==> src/rtl/fir_pkg.sv <==
// Shared constants and types for the serial-MAC FIR filter.
// The numeric constants describe the default build (Q1.15 samples, 8 taps);
// modules that take N/TAPS parameters derive their own widths from those.
package fir_pkg;

    localparam int N     = 16;
    localparam int TAPS  = 8;
    localparam int ACC_W = 2 * N + $clog2(TAPS);

    localparam logic signed [N-1:0] SAT_MAX = {1'b0, {(N-1){1'b1}}};
    localparam logic signed [N-1:0] SAT_MIN = {1'b1, {(N-1){1'b0}}};

    typedef enum logic [1:0] {
        IDLE = 2'd0,
        MAC  = 2'd1,
        DONE = 2'd2
    } state_t;

endpackage

==> src/rtl/fir_mac_unit.sv <==
// Single shared multiplier feeding a wide signed accumulator.
// The accumulator is 2N+clog2(TAPS) bits wide, so a full filter pass
// of worst-case products can never overflow it.
module fir_mac_unit #(
    parameter int N     = fir_pkg::N,
    parameter int ACC_W = fir_pkg::ACC_W
) (
    input  logic                    clk,
    input  logic                    reset,
    input  logic                    clear,
    input  logic                    enable,
    input  logic signed [N-1:0]     sample,
    input  logic signed [N-1:0]     coef,
    output logic signed [ACC_W-1:0] acc
);

    logic signed [2*N-1:0]   product;
    logic signed [ACC_W-1:0] product_ext;

    assign product     = sample * coef;
    assign product_ext = {{(ACC_W - 2 * N){product[2*N-1]}}, product};

    // Clear on a new sample, otherwise add one product per enabled cycle
    always_ff @(posedge clk or posedge reset) begin
        if (reset) begin
            acc <= '0;
        end else if (clear) begin
            acc <= '0;
        end else if (enable) begin
            acc <= acc + product_ext;
        end
    end

endmodule

==> src/rtl/fir_mac_ctrl.sv <==
// Serial-MAC FIR controller: accepts one sample at a time, walks the
// circular delay line against the coefficient file over TAPS cycles using
// one shared MAC, then registers a saturated result with a one-cycle pulse.
module fir_mac_ctrl #(
    parameter int N    = fir_pkg::N,
    parameter int TAPS = fir_pkg::TAPS
) (
    input  logic                    clk,
    input  logic                    reset,
    input  logic                    in_valid,
    output logic                    in_ready,
    input  logic signed [N-1:0]     data_in,
    input  logic                    coef_we,
    input  logic [$clog2(TAPS)-1:0] coef_addr,
    input  logic signed [N-1:0]     coef_data,
    output logic signed [N-1:0]     data_out,
    output logic                    out_valid,
    output logic                    busy
);

    import fir_pkg::*;

    localparam int PW = $clog2(TAPS);
    localparam int AW = 2 * N + PW;

    // Saturation limits sign-extended to accumulator width
    localparam logic signed [AW-1:0] CLAMP_HI = {{(AW - N + 1){1'b0}}, {(N-1){1'b1}}};
    localparam logic signed [AW-1:0] CLAMP_LO = {{(AW - N + 1){1'b1}}, {(N-1){1'b0}}};

    state_t state;
    state_t next_state;

    logic [PW-1:0]       wr_ptr;
    logic [PW-1:0]       tap_cnt;
    logic [PW-1:0]       rd_idx;
    logic signed [N-1:0] delay_line [TAPS];
    logic signed [N-1:0] coefs      [TAPS];

    logic                accept;
    logic                last_tap;
    logic                mac_enable;
    logic signed [AW-1:0] acc;
    logic signed [AW-1:0] shifted;
    logic signed [N-1:0]  clamped;

    assign in_ready   = (state == IDLE);
    assign busy       = (state != IDLE);
    assign accept     = in_valid && (state == IDLE);
    assign mac_enable = (state == MAC);
    assign last_tap   = (tap_cnt == PW'(TAPS - 1));

    // Tap k pairs with the sample k steps older than the newest; the
    // power-of-two length makes the subtraction wrap modulo TAPS for free.
    assign rd_idx = wr_ptr - tap_cnt;

    // State register
    always_ff @(posedge clk or posedge reset) begin
        if (reset) begin
            state <= IDLE;
        end else begin
            state <= next_state;
        end
    end

    // Next-state logic: IDLE waits for a sample, MAC runs TAPS products, DONE emits
    always_comb begin
        next_state = state;
        case (state)
            IDLE:    if (in_valid) next_state = MAC;
            MAC:     if (last_tap) next_state = DONE;
            DONE:    next_state = IDLE;
            default: next_state = IDLE;
        endcase
    end

    // Tap counter restarts on accept; write pointer advances once the last tap is done
    always_ff @(posedge clk or posedge reset) begin
        if (reset) begin
            tap_cnt <= '0;
            wr_ptr  <= '0;
        end else if (accept) begin
            tap_cnt <= '0;
        end else if (state == MAC) begin
            tap_cnt <= tap_cnt + 1'b1;
            if (last_tap) begin
                wr_ptr <= wr_ptr + 1'b1;
            end
        end
    end

    // Circular delay line: the accepted sample lands at the current write pointer
    always_ff @(posedge clk or posedge reset) begin
        if (reset) begin
            for (int i = 0; i < TAPS; i++) begin
                delay_line[i] <= '0;
            end
        end else if (accept) begin
            delay_line[wr_ptr] <= data_in;
        end
    end

    // Coefficient file writable only while idle, so a pass never sees a changing tap
    always_ff @(posedge clk or posedge reset) begin
        if (reset) begin
            for (int i = 0; i < TAPS; i++) begin
                coefs[i] <= '0;
            end
        end else if (coef_we && (state == IDLE)) begin
            coefs[coef_addr] <= coef_data;
        end
    end

    fir_mac_unit #(
        .N     (N),
        .ACC_W (AW)
    ) u_mac (
        .clk    (clk),
        .reset  (reset),
        .clear  (accept),
        .enable (mac_enable),
        .sample (delay_line[rd_idx]),
        .coef   (coefs[tap_cnt]),
        .acc    (acc)
    );

    // Rescale from Q2.30-style product sum back to Q1.15 and saturate
    always_comb begin
        shifted = acc >>> (N - 1);
        clamped = shifted[N-1:0];
        if (shifted > CLAMP_HI) begin
            clamped = CLAMP_HI[N-1:0];
        end else if (shifted < CLAMP_LO) begin
            clamped = CLAMP_LO[N-1:0];
        end
    end

    // Output register: result captured in DONE and held until the next pass
    always_ff @(posedge clk or posedge reset) begin
        if (reset) begin
            data_out  <= '0;
            out_valid <= 1'b0;
        end else begin
            out_valid <= (state == DONE);
            if (state == DONE) begin
                data_out <= clamped;
            end
        end
    end

endmodule

==> config.mk <==
export PLATFORM = asap7
export DESIGN_NAME = fir_mac_ctrl
export DESIGN_NICKNAME = d
export VERILOG_FILES = /design/src/rtl/fir_pkg.sv /design/src/rtl/fir_mac_unit.sv /design/src/rtl/fir_mac_ctrl.sv
export SDC_FILE = /design/constraint.sdc
export NUM_CORES = 2
export LEC_CHECK = 0
export ABC_AREA = 0
export BUFFER_PORTS_ARGS = -buffer_cell BUFx2_ASAP7_75t_R
export CAP_MARGIN = 20
export CORE_MARGIN = 1
export CORE_UTILIZATION = 53
export CORNER = BC
export DETAILED_ROUTE_END_ITERATION = 7
export GPL_ROUTABILITY_DRIVEN = 0
export PLACE_DENSITY = 0.69
export SYNTH_ARGS = -nofsm -noshare
export SYNTH_HDL_FRONTEND = slang
export SYNTH_SLANG_ARGS = --single-unit
export TNS_END_PERCENT = 10
==> constraint.sdc <==
# times in ps, capacitances in fF
create_clock -name clk -period 2730 [get_ports clk]
set_input_delay 546 -clock clk [delete_from_list [all_inputs] [get_ports clk]]
set_output_delay 546 -clock clk [all_outputs]
set_load 0.5 [all_outputs]
[Word-level counts from Yosys, hierarchy flattened]
Cells that the tools add are included.
Widths: inputs -> output; s select.
Operators by class
  $add $sub $neg: 4
  multipliers: 1
  divide/modulo/power cells: 0
  order comparisons: 8
  equal/unequal tests: 5
  shifts and indexed selects: 0
  multiplexer cells: 21
  bitwise logic cells: 5
  reductions and logical operators: 9
Operator list (number)
  $bwmux 128: 2
  $mux 16: 8
  $bmux 16 s3: 2
  $demux 16 s3: 2
  $mux 35: 2
  $add 35x32->35: 1
  $mul 16x16->32: 1
  $gt 20x16->1 const B: 1
  $lt 20x16->1 const B: 1
  $ge 4x4->1 const B: 4
  $not 3->4: 4
  $lt 4x1->1 const B: 2
  $add 3x1->3 const B: 2
  $mux 3: 2
  $logic_and 1x1->1: 4
  $mux 2: 2
  $ne 2x2->1 const B: 2
  $pmux 2 s2: 1
  $reduce_bool 2->1: 2
  $eq 3x3->1 const B: 1
  $reduce_and 3->1: 1
  $sub 3x3->3: 1
  $eq 2x1->1 const B: 1
  $eq 2x2->1 const B: 1
  3 further kinds: 3
Storage, ports and cells
  bits in registers: 316
  bits in latches: 0
  memory bits (writable): 0
  bits in read-only memories: 0
  bits of input ports: 39
  output and inout bits: 19
  logic and storage cells: 75
  memories kept: 0

[Longest topological paths before layout]
  depth in word-level cells: 9
  gate-level depth with buffers: 38
  depth with buffers taken out: 31

[By module]
From an unflattened synthesis, not the netlist that was laid out.
Unflattened totals
  cell total of the unflattened synthesis: 3175
  area total of the unflattened synthesis: 401.081 µm²
By module, submodules not included
  fir_mac_ctrl: times used 1, cells an instance 1482, area each 215.507 µm²
  fir_mac_unit: times used 1, cells an instance 1693, area each 185.574 µm²

[Worst setup path before layout]
OpenSTA, ideal clock, no wires.
  path kind: register to register
  start point: register tap_cnt[1]
  end point: register u_mac.acc[34]
  library setup time: 14.8 ps
  arrival: 939.1 ps
  data required time: 2715.2 ps
  setup slack: 1776.1 ps
  stages on the path, launching flop included: 35
  buffers on the path: 7
  clock period less this slack: 953.9 ps
  cell sequence: DFFASRHQNx1 > INVx1 > BUFx2 > BUFx2 > BUFx2 > FAx1 > BUFx2 > INVx1 > BUFx2 > BUFx2 > OR3x1 > OA211x2 > NOR2x1 > BUFx2 > NOR2x1 > FAx1 > FAx1 > FAx1 > INVx1 > FAx1 > INVx1 > FAx1 > INVx1 > FAx1 > MAJx2 > OA21x2 > MAJx2 > MAJx2 > MAJx2 > MAJx2 > INVx1 > AO21x1 > AO21x1 > OR2x2 > AO32x2
Between the ends
  word-level cells in the longest chain between the ends: 9
  elaborated cells between the ends (all ways): 13
  classes of those cells: 2 x add/sub; 1 x mul; 8 x mux; 2 x bitwise
Ends and longest elaborated chain
  start: declaration: line fir_mac_ctrl.sv:34  | logic [PW-1:0] tap_cnt;
  start signal: assignment: line fir_mac_ctrl.sv:84  | tap_cnt <= tap_cnt + 1'b1;
  $sub 3x3->3: line fir_mac_ctrl.sv:54  | assign rd_idx = wr_ptr - tap_cnt;
  $not 3->4 (implied by the code): line fir_mac_ctrl.sv:121  | .sample (delay_line[rd_idx]),
  $bmux 16 s3: line fir_mac_ctrl.sv:121
  $mux 16 (implied by the code) (2 in a row): line fir_mac_ctrl.sv:121
  $mul 16x16->32 (*): line fir_mac_unit.sv:20  | assign product = sample * coef;
  $add 35x32->35 (*): line fir_mac_unit.sv:30  | acc <= acc + product_ext;
  $mux 35 (*): line fir_mac_unit.sv:29  | end else if (enable) begin
  $mux 35 (*): line fir_mac_unit.sv:27  | end else if (clear) begin
  end signal: assignment: line fir_mac_unit.sv:30
  end: declaration: line fir_mac_unit.sv:14  | output logic signed [ACC_W-1:0] acc
Every way passes the cells marked *; elsewhere a longest branch is shown, timed or not. The select of a mux whose other input is x is not followed.
A chain may end at the register's enable or synchronous reset.

[Worst setup path in the final report]
  start point: register tap_cnt[1]
  end point: register u_mac.acc[30]
Same word-level chain as after synthesis.

==> results.py <==
metrics = {
    "global_route": {
        "track_usage_pct": 11.6,
        "overflow": 0,
        "grt_pass1_vias": 25000,
        "grt_max_degree": 114,
        "grt_pass1_wl_mm": 13.2,
    },
    "place": {
        "io_buffers": 57,
        "dp_hpwl_mm": 5.98,
    },
    "synth": {
        "synth_cells": 3081,
        "synth_warnings": 1,
        "synth_seq_area_share_pct": 30.3,
        "ys_ff_latch": 316,
        "netlist_area_sq_um": 395,
        "postSynth.asyncResetShare_pct": 100,
        "synth.distinct_cells": 43,
        "ys.flop_type": "DFFASRHQNx1",
        "syn_area_per_cell_sq_um": 0.128,
    },
    "critical_path": {
        "crit_type": "register to register",
        "setup.worst_path.start_class": "register",
        "endpoint_kind": "register",
        "r2r_cells": 27,
        "slowest_delay_ps": 83,
        "cp.required_ps": 2785,
        "worstPathArrival_ps": 1183,
        "worstPathMaxFanout": 50,
        "cpMaxStageDelayCell": "INVx1",
    },
    "floorplanning": {
        "die_area_sq_um": 858,
        "fp-row-count": 100,
        "dieWidth_um": 29.3,
        "die_y_um": 29.3,
        "core_area_sq_um": 736,
        "start_util_pct": 53.6,
        "pin_count": 58,
    },
    "timing": {
        "setup_tns_ps": 0,
        "slew_headroom_pct": 23.9,
        "finClkSkew_ps": 11.2,
        "worst_slew_pin_slew_ps": 243,
        "maxSlewViolCount": 0,
        "fmax_mhz": 886,
        "rsz0062_at_grt": "false",
        "finalCriticalPeriod_ps": 1128,
        "setup_viol": 0,
        "period_share_pct": 41.3,
        "hold_viol": 0,
    },
    "detailed_routing": {
        "drt_pass1_iterations": 4,
        "via_count": 26300,
        "initialDrtViolationCount": 729,
        "ant_nets": 0,
        "viasPerCell": 7.28,
        "wl_per_cell_um": 2.26,
        "drt-total-wl_mm": 8.16,
        "drc": 0,
    },
    "cts": {
        "cts_tree": "built",
        "cts-root-buf": "BUFx8",
        "cts_resized": 0,
        "postCtsSetupRepairBufs": 0,
        "clk_pin_slew_worst_paths_ps": 13,
        "cts_buffers": 19,
        "hold_buffers": 0,
        "clk_path_buf_depth": 3,
        "clock_latency_ps": 74,
        "cts_max_level": 1,
        "clock-sinks": 316,
    },
    "cells_and_area": {
        "syn_to_final_growth_pct": 6.65,
        "drive_gt1_share_pct": 32.2,
        "regArea_sq_um": 120,
        "layout.nets": 3665,
        "diodes": 0,
        "n_fill_cell": 3936,
        "multi_input_area_sq_um": 238,
    },
    "min_path": {
        "min_path_type": "register to register",
        "hold_depth": 1,
    },
    "job": {
        "drv_cap": 0,
    },
    "outcome": {
        "outcome": "finished, final reports clean",
    },
}
==> through the flow <==
step	area, sq um	hold slack, ps	util, %	setup slack, ps	cells
global route	421	39.7	57.2	1560	3608
finish	421	38.0	57.2	1602	3608
global placement	410	37.9	55.6	1616	3560
detailed placement	411	38.3	55.8	1616	3565
CTS	419	38.5	56.9	1614	3599
floorplan	409	36.9	-	1580	3396
==> state kept, by name (all words and copies together), names as in the netlist <==
name	flops
coefs	128
data_out	16
delay_line	128
out_valid	1
state	2
tap_cnt	3
u_mac.acc	35
wr_ptr	3
==> synth_stat cells (2+ instances only) <==
library cell	n	share of area, %
INVx1	574	6.4
NAND2x1	415	9.2
DFFASRHQNx1	316	30
OA21x2	294	7.6
FAx1	282	15
AND2x2	271	6.0
BUFx2	149	2.8
OA211x2	102	3.0
XNOR2x2	98	4.0
OR3x1	76	1.7
NOR2x1	75	1.7
AO21x1	69	1.5
XOR2x2	66	2.7
MAJx2	56	1.9
OR2x2	53	1.2
AND3x1	43	0.95
OAI21x1	31	0.92
OAI22x1	20	0.74
AO32x1	15	0.44
AOI21x1	14	0.41
AND4x1	10	0.26
XNOR2x1	8	0.35
OA31x2	7	0.39
OR4x1	6	0.16
BUFx3	5	0.11
BUFx6f	4	0.15
OA22x2	3	0.11
AND5x1	2	0.059
AOI22x1	2	0.074
OR3x2	2	0.052
==> kinds of logic (layout without fill, tap and decap cells) <==
| kind of cell | count (synthesis) | after routing | share of synthesized area [%] |
|---|---|---|---|
| compound gates | 563 | 563 | 15.5 |
| flops | 316 | 316 | 30.3 |
| other cells | 1 | 316 | 0.0111 |
| fa+ha+maj | 338 | 338 | 16.4 |
| simple gates | 957 | 957 | 21.3 |
| xor+xnor | 173 | 173 | 7.06 |
| buf+inv | 733 | 694 | 9.38 |
==> layer usage <==
metal	global-route usage [%]	vias up	wire (um)
M7	0	-	0
M6	0	0	0
M5	1.32	0	131
M4	2.02	108	829
M3	25.4	1521	4370
M2	27.5	15500	2830
M1	-	9110	-
==> critical path: cells and delay by family, from the launching register on <==
family,cells,cell delay (ps)
adders and majority gates,6,291
and+or+nand+nor,7,244
DFF,1,80
AOI/OAI and AO/OA,5,93
buffers and inverters,7,299
xor gates and xnor gates,2,66
==> final cells by class <==
class                           instances  area share (%)
Multi-Input combinational cell       2031            56.5
Sequential cell                       316            28.4
Inverter                              575            5.98
Tie cell                              316            3.28
Timing Repair Buffer                   85            2.07
Tap cell                              251            1.74
Clock buffer                           27            1.64
Clock inverter                          7           0.336
==> placed cells by master (no fill, tap or decap), types with 14 or more instances in the layout <==
cell type,n
AND3x1,43
TIEHIx1,316
BUFx16f,17
OA211x2,102
AO21x1,69
AND2x2,271
AO32x1,15
OA21x2,294
DFFASRHQNx1,316
FAx1,282
AOI21x1,14
XOR2x2,66
OR3x1,76
NOR2x1,75
OAI21x1,31
OAI22x1,20
BUFx2,59
MAJx2,56
NAND2x1,415
OR2x2,53
INVx1,573
XNOR2x2,98
==> final timing paths <==
check,start,to,slack [ps]
min in group asynchronous,reset,coefs[15]$_DFFE_PP0P_,489
max,tap_cnt[1]$_DFFE_PP0P_,u_mac.acc[30]$_DFFE_PP0P_,1602
max reg2reg,tap_cnt[1]$_DFFE_PP0P_,u_mac.acc[30]$_DFFE_PP0P_,1602
min reg2reg,data_out[7]$_DFFE_PP0P_,data_out[7]$_DFFE_PP0P_,38
min,data_out[7]$_DFFE_PP0P_,data_out[7]$_DFFE_PP0P_,38
max in group asynchronous,reset,delay_line[88]$_DFFE_PP0P_,2008
Power is not shown: default switching activity piles up to over one toggle a cycle in this logic, so the estimate is an artifact.
